$ cat src/rtl/operand_align.sv
// operand_align
//   Pre-normalisation front end of the binary16 adder. Registers two packed
//   half-precision operands, orders them by magnitude, then right-shifts the
//   smaller mantissa one bit per cycle until both share the larger exponent.
//
//   Optional feature macro: STICKY_EN (adds the sticky output and register).
//
//   Ports
//     clk, rst_n           clock (rising edge), asynchronous active-low reset
//     in_valid / in_ready  operand handshake; A, B sampled in IDLE only
//     A, B [15:0]          {sign, exp[4:0], frac[9:0]}
//     out_valid / out_ready result handshake; outputs held while in DONE
//     exp  [4:0]           larger raw exponent
//     Am   [10:0]          larger-magnitude mantissa {hidden, frac}
//     Bm   [10:0]          smaller-magnitude mantissa, aligned
//     As, Bs               operand signs (never swapped)
//     swap                 1 when |B| > |A|
//     arround              last bit shifted out of Bm
//     sticky               OR of bits shifted out before arround (STICKY_EN)
module operand_align #(
    parameter int MAX_SHIFT = 12
) (
    input  logic        clk,
    input  logic        rst_n,
    input  logic        in_valid,
    output logic        in_ready,
    input  logic [15:0] A,
    input  logic [15:0] B,
    output logic        out_valid,
    input  logic        out_ready,
    output logic [4:0]  exp,
    output logic [10:0] Am,
    output logic [10:0] Bm,
    output logic        As,
    output logic        Bs,
    output logic        swap,
    output logic        arround
`ifdef STICKY_EN
    ,
    output logic        sticky
`endif
);

    localparam int CW = $clog2(MAX_SHIFT + 1);

    localparam logic [1:0] IDLE  = 2'd0;
    localparam logic [1:0] CMP   = 2'd1;
    localparam logic [1:0] ALIGN = 2'd2;
    localparam logic [1:0] DONE  = 2'd3;

    logic [1:0]    state;
    logic [15:0]   ra;
    logic [15:0]   rb;
    logic [CW-1:0] cnt;

    // Compare-stage combinational values, consumed only in CMP.
    logic [4:0]    ea, eb, expl, exps, diff;
    logic [10:0]   ma, mb;
    logic          bgt;
    logic [CW-1:0] nsh;

    always_comb begin
        ea   = ra[14:10];
        eb   = rb[14:10];
        ma   = {|ea, ra[9:0]};
        mb   = {|eb, rb[9:0]};
        // Magnitude order is the unsigned order of {exp, frac}; ties keep A.
        bgt  = rb[14:0] > ra[14:0];
        expl = bgt ? eb : ea;
        exps = bgt ? ea : eb;
        diff = expl - exps;
        nsh  = (32'(diff) >= MAX_SHIFT) ? CW'(MAX_SHIFT) : CW'(diff);
    end

    always_comb begin
        in_ready  = (state == IDLE);
        out_valid = (state == DONE);
        As        = ra[15];
        Bs        = rb[15];
    end

    always_ff @(posedge clk or negedge rst_n) begin
        if (!rst_n) begin
            state   <= IDLE;
            ra      <= '0;
            rb      <= '0;
            cnt     <= '0;
            exp     <= '0;
            Am      <= '0;
            Bm      <= '0;
            swap    <= 1'b0;
            arround <= 1'b0;
`ifdef STICKY_EN
            sticky  <= 1'b0;
`endif
        end else begin
            case (state)
                IDLE: begin
                    if (in_valid) begin
                        ra    <= A;
                        rb    <= B;
                        state <= CMP;
                    end
                end
                CMP: begin
                    swap    <= bgt;
                    exp     <= expl;
                    Am      <= bgt ? mb : ma;
                    Bm      <= bgt ? ma : mb;
                    cnt     <= nsh;
                    arround <= 1'b0;
`ifdef STICKY_EN
                    sticky  <= 1'b0;
`endif
                    state   <= (nsh != '0) ? ALIGN : DONE;
                end
                ALIGN: begin
`ifdef STICKY_EN
                    sticky  <= sticky | arround;
`endif
                    arround <= Bm[0];
                    Bm      <= {1'b0, Bm[10:1]};
                    cnt     <= cnt - CW'(1);
                    if (cnt == CW'(1))
                        state <= DONE;
                end
                DONE: begin
                    if (out_ready)
                        state <= IDLE;
                end
                default: state <= IDLE;
            endcase
        end
    end

endmodule
$ cat config.mk
export PLATFORM = asap7
export DESIGN_NAME = operand_align
export DESIGN_NICKNAME = d
export VERILOG_FILES = /design/src/rtl/operand_align.sv
export SDC_FILE = /design/constraint.sdc
export NUM_CORES = 1
export LEC_CHECK = 0
export BUFFER_PORTS_ARGS = -buffer_cell BUFx2_ASAP7_75t_R
export CAP_MARGIN = 15
export CORE_AREA = 1 1 13.5 13.7
export CORNER = BC
export DETAILED_ROUTE_END_ITERATION = 7
export DIE_AREA = 0 0 14.5 14.7
export SYNTH_ARGS = -nofsm -noshare
export SYNTH_HDL_FRONTEND = slang
export SYNTH_SLANG_ARGS = --single-unit
$ cat constraint.sdc
# times in ps, capacitances in fF
create_clock -name clk -period 420 [get_ports clk]
set_input_delay 21 -clock clk [delete_from_list [all_inputs] [get_ports clk]]
set_output_delay 21 -clock clk [all_outputs]
set_load 10 [all_outputs]
After elaboration in Yosys (flattened, before gate mapping)
Cells that the tools add are included.

Register bits: 67. Bits in latches: 0. Bits in writable memories: 0. Memory bits (read-only): 0. Memories: 0.

Add/sub/neg operators: 2. Multipliers: 0. Divide/modulo/power cells: 0. Magnitude comparators: 2. Equality and inequality tests: 7. Shift operators: 0. Multiplexer cells: 13. Bitwise logic cells: 0. Reductions and logical operators: 7.

Operators with widths (number): $mux W11 (2); $pmux W11 S2 (1); $gt A15 B15 Y1 (1); $mux W5 (2); $reduce_or A5 Y1 (2); $pmux W2 S4 (1); $pmux W4 S2 (1); $mux W2 (3); $ge A5 B4 Y1 const B (1); $sub A5 B5 Y5 (1); $eq A2 B2 Y1 const B (2); $eq A4 B1 Y1 const B (1); $mux W4 (1); $ne A2 B2 Y1 const B (2); $reduce_bool A4 Y1 (1); $sub A4 B1 Y4 const B (1); $reduce_and A3 Y1 (1); $eq A2 B1 Y1 const B (1); $logic_not A2 Y1 (1); $ne A2 B1 Y1 const B (1); $pmux W1 S2 (1); $reduce_and A2 Y1 (1); $reduce_bool A2 Y1 (1); $mux W1 (1).

Longest topological paths before layout
Gate-level depths: netlist of the first run.

Depth in word-level cells: 8. Mapped depth: 11. Mapped depth without buffers: 10.

Least setup slack after synthesis of the first run
Ideal clock, no wire load.

Kind: reg2reg. From: register rb[12]. To: register state[0]. Setup time: 5.9 ps. Arrival: 306.5 ps. Required time: 414.1 ps. Slack: 107.5 ps. Cell stages (with the launch flop): 11. Buffers on the path: 0. Path through: DFFASRHQNx1 -> XNOR2x1 -> AND4x1 -> AND4x1 -> OA21x2 -> AOI211x1 -> OA21x2 -> AO221x1 -> AO31x2 -> AO32x1 -> OA211x2.

Longest elaborated chain between the ends: 8. Elaborated cells on any way between the ends: 9. Classes of those cells: 1 x add/sub; 2 x order compare; 5 x mux; 1 x reduce/logical.

Ends and longest elaborated chain: start: declaration (line 53) `logic [15:0] rb;`; start signal: assignment (line 86) `rb <= '0;`; start signal: assignment (line 101) `rb <= B;`; $gt A15 B15 Y1 (line 68) `bgt = rb[14:0] > ra[14:0];`; $mux W5 (on tied branches) (line 69, 70); $sub A5 B5 Y5 * (line 71) `diff = expl - exps;`; $ge A5 B4 Y1 (line 72) `nsh = (32'(diff) >= MAX_SHIFT) ? CW'(MAX_SHIFT) : CW'(diff);`; $mux W4 * (line 72); $reduce_bool A4 Y1 * (line 115) `state <= (nsh != '0) ? ALIGN : DONE;`; $mux W1 * (line 115); $pmux W2 S4 * (line 97) `case (state)`; end signal: assignment (line 115); end: declaration (line 51) `logic [1:0] state;`.

Mark *: on every way between the ends. The rest lies on a longest branch, timed or not. A chain may end at the register's enable or synchronous reset.

Worst setup path after layout of the first run
From: register rb[13]. To: register state[0].

The elaborated chain is that of the path after synthesis.

==> results of run 1 <==
==> routing by layer <==
| metal | share of wire [%] | vias to the layer above |
|---|---|---|
| M7 | 0 | - |
| M6 | 0 | 0 |
| M5 | 2.7 | 0 |
| M4 | 7.4 | 39 |
| M3 | 44 | 197 |
| M2 | 45 | 2556 |
| M1 | - | 1823 |
==> cell usage in the layout (no fill, tap or decap), types with 8 or more instances in the layout <==
cell and count:
AO221x1 12, NOR2x1 46, OR3x1 9, AO21x1 77
AND2x2 24, OA211x2 18, BUFx4 9, AND3x1 10
NAND2x1 24, OA21x2 12, INVx1 63, TIEHIx1 67
AO22x1 8, DFFASRHQNx1 67, BUFx2 136
==> cells by family after synthesis <==
logic type,synth area share [%]
compound gates,28.0
xor+xnor,3.23
fa+ha+maj,0.430
buf+inv,8.85
flops,41.7
other cells,0.0717
simple gates,17.8
==> area by class of cell <==
type	instances	area, um^2
Fill cell	818	79.2
Inverter	63	2.76
Clock buffer	14	1.65
Timing Repair Buffer	138	10.1
Clock inverter	1	0.0729
Sequential cell	67	25.4
Multi-Input combinational cell	289	30.2
Tie cell	67	2.93
Tap cell	92	2.68
==> power groups by stage <==
stage,Clock (mW),Combinational (mW),Sequential [mW]
global placement,0,1.28,0.543
floorplan,0,1.21,0.492
global route,0.188,1.36,0.548
finish,0.178,1.30,0.539
detailed placement,0,1.28,0.545
CTS,0.180,1.30,0.539
==> through the flow <==
stage | hold slack [ps] | util, % | power (mW) | area (um^2) | std cells
4_1_cts | 3.41 | 48.9 | 2.02 | 75.8 | 731
2_1_floorplan | 4.10 | - | 1.70 | 63.9 | 518
3_5_place_dp | 31.9 | 44.7 | 1.83 | 69.2 | 650
5_1_grt | 2.09 | 48.9 | 2.09 | 75.8 | 731
6_report | 5.28 | 48.9 | 2.01 | 75.8 | 731
3_3_place_gp | 31.7 | 44.7 | 1.82 | 69.2 | 650
==> worst max-delay path, stage by stage, from the launching register on <==
cell and delay, ps:
DFFASRHQNx1 63, XNOR2x2 29, AND4x1 24, AND4x1 30, OA21x2 20, AO211x2 41
AND2x2 37, AO221x1 30, AO31x2 19, AO32x1 26, OA211x2 23
==> sequential cells by signal, indices dropped and copies added, names as in the netlist <==
signal and cells:
Am 11, Bm 11, arround 1, cnt 4, exp 5, ra 16
rb 16, state 2, swap 1
==> worst paths after layout <==
kind	cells past startpoint	slack, ps	end
worst max-delay path	10	60	state[0]
worst min-delay path	4	5	state[1]
worst max register to register	10	60	state[0]
worst min register to register	2	48	Am[4]
max in group asynchronous	1	344	Am[4]
min in group asynchronous	1	11	state[1]
==> timing repair <==
item,4_1_cts,5_1_grt
hold buffers,66,0
resized for setup,0,0
hold endpoints to repair,33,0
setup buffers,0,0
==> results_dict.tcl, run 1 <==
set metrics [dict create \
    status "completed" \
    clkTransAtPathRegs_ps 15 \
    mappedNetlistArea_um2 61.0 \
    setup_ws_ps 59.7 \
    finalHoldViolCount 0 \
    post-route-drc-count 0 \
    yosysTopAreaCellShare_pct 41.7 \
    routed_via_density 6.31 \
    syn_inst 452 \
    rsz0062_at_grt "no" \
    pwr-share-comb_pct 64.4 \
    grt_pass1_wl_um 2020 \
    io_buffers 68 \
    grtUsagem4_pct 2.48 \
    rows 46 \
    ys_types 31 \
    synth_area_per_cell_um2 0.135 \
    max_slew_margin_pct 17.0 \
    fp.dieW_um 14.5 \
    fmax_ghz 2.78 \
    synth-seq-area-share_pct 41.7 \
    globalplace.congestion 0.571 \
    firstDrtPassIters 4 \
    tns_ps 0 \
    root_buffer "BUFx4" \
    nNetsFinal 671 \
    ys.flop_type "DFFASRHQNx1" \
    wl_per_cell_um 1.69 \
    grt_usage_pct 7.37 \
    synth_area_leaders "DFFASRHQNx1, AO21x1, NOR2x1" \
    crit_arrival_ps 393 \
    worstHoldPathType "input pin to flip-flop" \
    yosys_warnings 1 \
    p_leak_nw 35.8 \
    crit_fanout 19 \
    globalRoutem2Util_pct 18.1 \
    cts_buffers 9 \
    slew_viol_final 0 \
    tightest_slew_ps 265 \
    r2r-start "rb[13]" \
    gr-total-overflow 0 \
    area_growth_pct 24.2 \
    p_int_mw 1.07 \
    clock-sinks 67 \
    power.clock.fraction_pct 8.8 \
    power_frac_seq_pct 26.8 \
    fin_crit_sh_pct 85.8 \
    layout-drive-gt1-share_pct 35.4 \
    grt_max_degree 68 \
    dr_total_vias 4615 \
    dr_wl_m3_um 549 \
    power.switching_mw 0.942 \
    skew_ps 3.17 \
    setup_viol 0 \
    htree_levels 3 \
    worstSetupPathType "flip-flop to flip-flop" \
    clockBufferDepth 2 \
    vdd_drop_max_mv 5.15 \
    swShare_pct 46.8 \
    dpl.hpwl_um 892 \
    initial_core_util_pct 39.4 \
    ys_seq_elements 67 \
    clkLatencyLatePin_ps 47 \
    synth.most_common_cell "AO21x1" \
    required_ps 453 \
    pre_cts_ws_ps 64.2 \
    grt_pass1_vias 4297 \
    finalWirelength_um 1240 \
    start_kind "flip-flop" \
    async_reset_ff_share_pct 100 \
    post-route-min-period_ps 360 \
    synth_top_area_cell "DFFASRHQNx1" \
    antenna_left 0 \
    wl_m4_um 92 \
    max-cap-violations 0 \
    coreArea_um2 155 \
    io_pins 69 \
    use_m3_pct 13.2 \
    crit_path_end_kind "flip-flop" \
    drt_iter0_markers 118 \
    dieArea_um2 213 \
    cts_tree "built" \
    die_y_um 14.7 \
    cp-startpoint "rb[13]" \
    power_density_nw_per_um2 26600 \
    wl_m2_um 560 \
    top_usage_layer "M2" \
    worstHoldStart "out_ready" \
    netlist_top_cells_count "AO21x1, DFFASRHQNx1, INVx1" \
    n_antenna_cell 0 \
]
Note: power is estimated with default switching activity, not from simulation.
==> run 2, diff against run 1 <==
ABC_AREA = 1   (was not set)
==> run 2 against run 1 <==
Effect of this change:
- core utilization is 0.98 points lower
- critical endpoint is now cnt[3]
- synthesized cell count is 2.7% higher
- maximum frequency is 10% higher
- critical path depth is 6 higher
- combinational power is 11% higher
- sequential power is 0.9% lower
- sequential share of layout area is 0.68 points higher
- via count is 3.1% lower
- count of clock-buffer cells in the layout stayed put
==> results_dict.tcl, run 2 <==
set metrics [dict create \
    cts_tree "built" \
    area_growth_pct 21.3 \
    initial_core_util_pct 39.5 \
    critPathSlowestCell "DFFASRHQNx1" \
    clock-sinks 67 \
    dr_wl_m3_um 559 \
    layout_common_cells "BUFx2, INVx1, DFFASRHQNx1, TIEHIx1, AO21x1" \
    die_y_um 14.7 \
    tns_ps 0 \
    final_common_cell "BUFx2" \
    clkTransAtPathRegs_ps 16 \
    drt_iter0_markers 107 \
    r2r-start "rb[11]" \
    post_cts.repair.setup_buffers 0 \
    nNetsFinal 659 \
    crit_arrival_ps 359 \
    syn_inst 464 \
    clkLatencyLatePin_ps 46 \
    clockBufferDepth 2 \
    layout-drive-gt1-share_pct 28.4 \
    yosysTopAreaCellShare_pct 41.5 \
    start_kind "flip-flop" \
    cp_common_cell "NAND2x1" \
    grt_usage_pct 7.49 \
    gr-total-overflow 0 \
    setup_viol 0 \
    max-cap-violations 0 \
    tightest_slew_ps 225 \
    pwr-share-comb_pct 66.9 \
    swShare_pct 51.4 \
    coreArea_um2 155 \
    ys_types 28 \
    root_buffer "BUFx4" \
    synth-seq-area-share_pct 41.5 \
    wl_m4_um 102 \
    ys_seq_elements 67 \
    fin_crit_sh_pct 77.7 \
    ys.flop_type "DFFASRHQNx1" \
    r2r_cells 16 \
    finalWirelength_um 1250 \
    synth_top_area_cell "DFFASRHQNx1" \
    power.switching_mw 1.11 \
    slew_viol_final 0 \
    power.clock.fraction_pct 8.3 \
    globalplace.congestion 0.562 \
    mappedNetlistArea_um2 61.2 \
    finalHoldViolCount 0 \
    power_frac_seq_pct 24.8 \
    postCtsResizedCells 0 \
    cts_buffers 9 \
    grt_pass1_wl_um 2010 \
    async_reset_ff_share_pct 100 \
    vdd_drop_max_mv 5.96 \
    crit_fanout 12 \
    slowest_delay_ps 52 \
    skew_ps 2.69 \
    cts_hold_buf 40 \
    synth.most_common_cell "INVx1" \
    rsz0062_at_grt "no" \
    io_buffers 68 \
    cp-startpoint "rb[11]" \
    routed_via_density 6.22 \
    min_to "rb[8]" \
    dpl.hpwl_um 933 \
    dr_total_vias 4472 \
    max_slew_margin_pct 29.8 \
    worstHoldPathCells 4 \
    fmax_ghz 3.07 \
    antenna_left 0 \
    worstHoldStart "B[8]" \
    wl_per_cell_um 1.74 \
    io_pins 69 \
    worstHoldPathType "input pin to flip-flop" \
    n_antenna_cell 0 \
    r2r-end "cnt[3]" \
    required_ps 453 \
    yosys_warnings 1 \
    grt_pass1_vias 4220 \
    fill_cells 872 \
    post-route-drc-count 0 \
    fp.dieW_um 14.5 \
    post-route-min-period_ps 326 \
    htree_levels 3 \
    dieArea_um2 213 \
    status "completed" \
    grt_max_degree 68 \
    synth_area_leaders "DFFASRHQNx1, AO21x1, NAND2x1" \
    cp.buffers_inverters 1 \
    rows 46 \
    placedInstanceArea_um2 69.6 \
    power_density_nw_per_um2 29000 \
    crit_path_end_kind "flip-flop" \
    ff2ff_setup_slack_ps 94 \
    netlist_top_cells_count "INVx1, DFFASRHQNx1, AO21x1" \
    firstDrtPassIters 4 \
    synth_area_per_cell_um2 0.132 \
    critical_path.cell_chain "INVx1 -> NOR2x1 -> NOR2x2 -> NAND2x1 -> NOR2x1 -> NAND2x1 -> NOR2x2 -> AOI21x1 -> AND2x2 -> NOR2x2 -> AOI21x1 -> AOI21x1 -> NAND2x1 -> NAND2x1 -> AND2x2 -> OAI21x1" \
    worstSetupPathType "flip-flop to flip-flop" \
    p_leak_nw 34.4 \
    p_int_mw 1.05 \
    crit_family "simple AND/OR/NAND/NOR gates" \
    final_cell_area_um2 74.2 \
    wl_m2_um 552 \
    top_regs "ra (16), rb (16)" \
]
run 2: changes by cell type after synthesis, sizes merged, moves of 5 or more:
cell / previous run / this run
AND3: 11 / 40
NAND2: 24 / 46
OAI21: 4 / 25
AO21: 77 / 57
AND2: 24 / 6
OA211: 18 / 0
AOI21: 3 / 17
INV: 63 / 75
XNOR2: 10 / 0
OR3: 9 / 0
XOR2: 2 / 11
NOR2: 46 / 41
run 2: worst max path at each step:
stage,endpoint,depth (start not counted)
floorplan,cnt[3],16
global placement,cnt[3],14
detailed placement,cnt[3],14
CTS,cnt[3],16
global route,cnt[0],16
finish,cnt[3],16
run 2: final cells by class:
class / count / area [um^2] / share of cell area (%)
clock buffer: 14 / 1.65 / 2.22
clock inverter: 1 / 0.0729 / 0.0982
inverter: 75 / 3.35 / 4.52
multi-input combinational: 290 / 29.8 / 40.2
sequential: 67 / 25.4 / 34.2
tap: 92 / 2.68 / 3.61
tie: 67 / 2.93 / 3.95
timing repair buffer: 113 / 8.31 / 11.2
run 2: worst min-delay path: stages:
cell and delay (ps):
BUFx2 10, BUFx2 12, AND3x1 11, AO21x1 12
run 2: logic make-up after synthesis:
| kind of cell | count (synthesis) | synth area share [%] |
|---|---|---|
| compound gates | 140 | 24.6 |
| xor+xnor | 11 | 2.91 |
| buf+inv | 106 | 9.65 |
| flops | 67 | 41.5 |
| other cells | 1 | 0.0715 |
| simple gates | 139 | 21.3 |
run 2: power by group through the flow:
| stage | registers, mW | clock network (mW) | logic, mW |
|---|---|---|---|
| global placement | 0.538 | 0 | 1.42 |
| global route | 0.543 | 0.188 | 1.51 |
| detailed placement | 0.541 | 0 | 1.44 |
| CTS | 0.535 | 0.181 | 1.45 |
| finish | 0.534 | 0.178 | 1.44 |
| floorplan | 0.492 | 0 | 1.34 |
run 2: per-layer routing:
layer  global-route usage [%]  part of all wire (%)  vias up
M1                          -                     -     1760
M2                       18.4                    44     2459
M3                       13.4                    45      208
M4                       2.27                   8.1       45
M5                       2.83                   3.1        0
M6                          0                     0        0
M7                          0                     0        -
run 2: metrics by stage:
stage | std cells | utilization (%) | power (mW) | setup slack, ps | hold slack (ps)
3_3_place_gp | 664 | 44.9 | 1.96 | 104 | 37.4
6_report | 719 | 47.9 | 2.15 | 93.8 | 6.70
4_1_cts | 719 | 47.9 | 2.16 | 95.5 | 4.39
5_1_grt | 719 | 47.9 | 2.24 | 81.1 | 3.76
2_1_floorplan | 530 | - | 1.83 | 132 | 4.10
3_5_place_dp | 664 | 44.9 | 1.98 | 97.8 | 37.4
==> run 3, diff against run 2 <==
ABC_AREA = 0   (was 1)
clock period = 310 ps   (was 420 ps; I/O delays follow)
==> run 3 against run 2 <==
Effect of this change:
- largest cell class unchanged
- flip-flop and latch count stayed put
- critical path depth is 6 lower
- critical endpoint is now state[0]
- routed wire length is 2.6% higher
==> results_dict.tcl, run 3 (same netlist as run 1, synthesis figures left out) <==
set metrics [dict create \
    finalWirelength_um 1290 \
    vdd_drop_max_mv 8.49 \
    globalplace.congestion 0.604 \
    initial_core_util_pct 39.4 \
    hold_slack_ps 4.15 \
    post-route-min-period_ps 302 \
    required_ps 343 \
    rows 46 \
    tightest_slew_ps 118 \
    grt_pass1_wl_um 2130 \
    grt_max_degree 43 \
    post-route-drc-count 0 \
    crit_path_end_kind "flip-flop" \
    top_regs "ra (16), rb (16)" \
    setup_viol 0 \
    slew_viol_final 0 \
    power_density_nw_per_um2 36000 \
    fp.dieW_um 14.5 \
    worstHoldPathType "input pin to flip-flop" \
    max-cap-violations 0 \
    tns_ps 0 \
    r2r-start "rb[14]" \
    clkLatencyLatePin_ps 46 \
    cts_tree "built" \
    skew_ps 2.54 \
    wl_m2_um 557 \
    drt_iter0_markers 133 \
    n_antenna_cell 0 \
    routed_via_density 6.27 \
    grt_pass1_vias 4492 \
    grt_usage_pct 7.72 \
    p_leak_nw 37.9 \
    wl_m4_um 113 \
    die_y_um 14.7 \
    io_pins 69 \
    worstHoldStart "A[4]" \
    dpl.hpwl_um 958 \
    status "completed" \
    gr-total-overflow 0 \
    crit_fanout 9 \
    fin_crit_sh_pct 97.6 \
    root_buffer "BUFx4" \
    rsz0062_at_grt "no" \
    wl_per_cell_um 1.69 \
    cp-startpoint "rb[14]" \
    layout_common_cells "BUFx2, AO21x1, DFFASRHQNx1, TIEHIx1, INVx1" \
    crit_arrival_ps 335 \
    fmax_ghz 3.31 \
    coreArea_um2 155 \
    nNetsFinal 700 \
    dr_total_vias 4767 \
    dr_wl_m3_um 583 \
    clkTransAtPathRegs_ps 16 \
    worstSetupPathType "flip-flop to flip-flop" \
    start_kind "flip-flop" \
    clock-sinks 67 \
    layout-drive-gt1-share_pct 38.2 \
    postCtsResizedCells 0 \
    dieArea_um2 213 \
    max_slew_margin_pct 63.3 \
    clockBufferDepth 2 \
    fill_cells 857 \
    area_growth_pct 28.2 \
    firstDrtPassIters 4 \
    final_common_cell "BUFx2" \
    power_mw 2.81 \
    finalHoldViolCount 0 \
    cts_buffers 9 \
    antenna_left 0 \
    io_buffers 68 \
    htree_levels 3 \
]
[run 3: metal layers]
metal,track usage (%),up-vias,part of all wire (%)
M7,0,-,0
M6,0,0,0
M5,2.34,0,2.5
M4,2.90,33,8.8
M3,14.1,222,45
M2,18.7,2630,43
M1,-,1882,-
[run 3: area by class of cell]
type,instances,area (um^2),area share [%]
Multi-Input combinational cell,289,30.2,38.6
Tie cell,67,2.93,3.75
Sequential cell,67,25.4,32.5
Inverter,63,2.76,3.53
Clock inverter,2,0.146,0.187
Clock buffer,13,1.31,1.68
Tap cell,92,2.68,3.43
Timing Repair Buffer,167,12.8,16.3
[run 3: repair_timing]
item | CTS | global route
setup buffers | 0 | 2
endpoints found under the setup margin | 0 | 3
endpoints found under the hold margin | 67 | 0
hold buffers | 70 | 0
[run 3: stage by stage]
| step | utilization, % | worst slack (ps) | cells | cell area, um^2 |
|---|---|---|---|---|
| after floorplan | - | -0.994 | 518 | 63.9 |
| after global placement | 46.1 | 13.5 | 673 | 71.4 |
| after detailed placement | 46.1 | 7.87 | 673 | 71.4 |
| after CTS | 50.3 | 4.32 | 758 | 78.0 |
| after global routing | 50.4 | 0.224 | 760 | 78.1 |
| final | 50.4 | 7.52 | 760 | 78.1 |
[run 3: final timing paths]
kind	slack, ps	to	cells past startpoint
worst min register to register	48	Am[0]	2
worst min-delay path	4	ra[4]	4
worst max-delay path	8	state[0]	10
max in group asynchronous	229	rb[5]	4
min in group asynchronous	11	cnt[2]	3
worst max register to register	8	state[0]	10
[run 3: worst max-delay path: stages, from the launching register on]
cell	delay (ps)
DFFASRHQNx1	45
XNOR2x2	27
AND4x1	26
AND4x1	28
OA21x2	20
AO211x2	31
AND2x2	18
AO221x1	24
AO31x2	19
AO32x1	26
OA211x2	23
[run 3: power by group]
part	internal, mW	switching (mW)	total [mW]	leakage [nW]
Combinational	0.863	1.06	1.93	29.2
Sequential	0.544	0.131	0.674	7.65
Clock	0.0990	0.111	0.210	1.07
Total	1.51	1.31	2.81	37.9
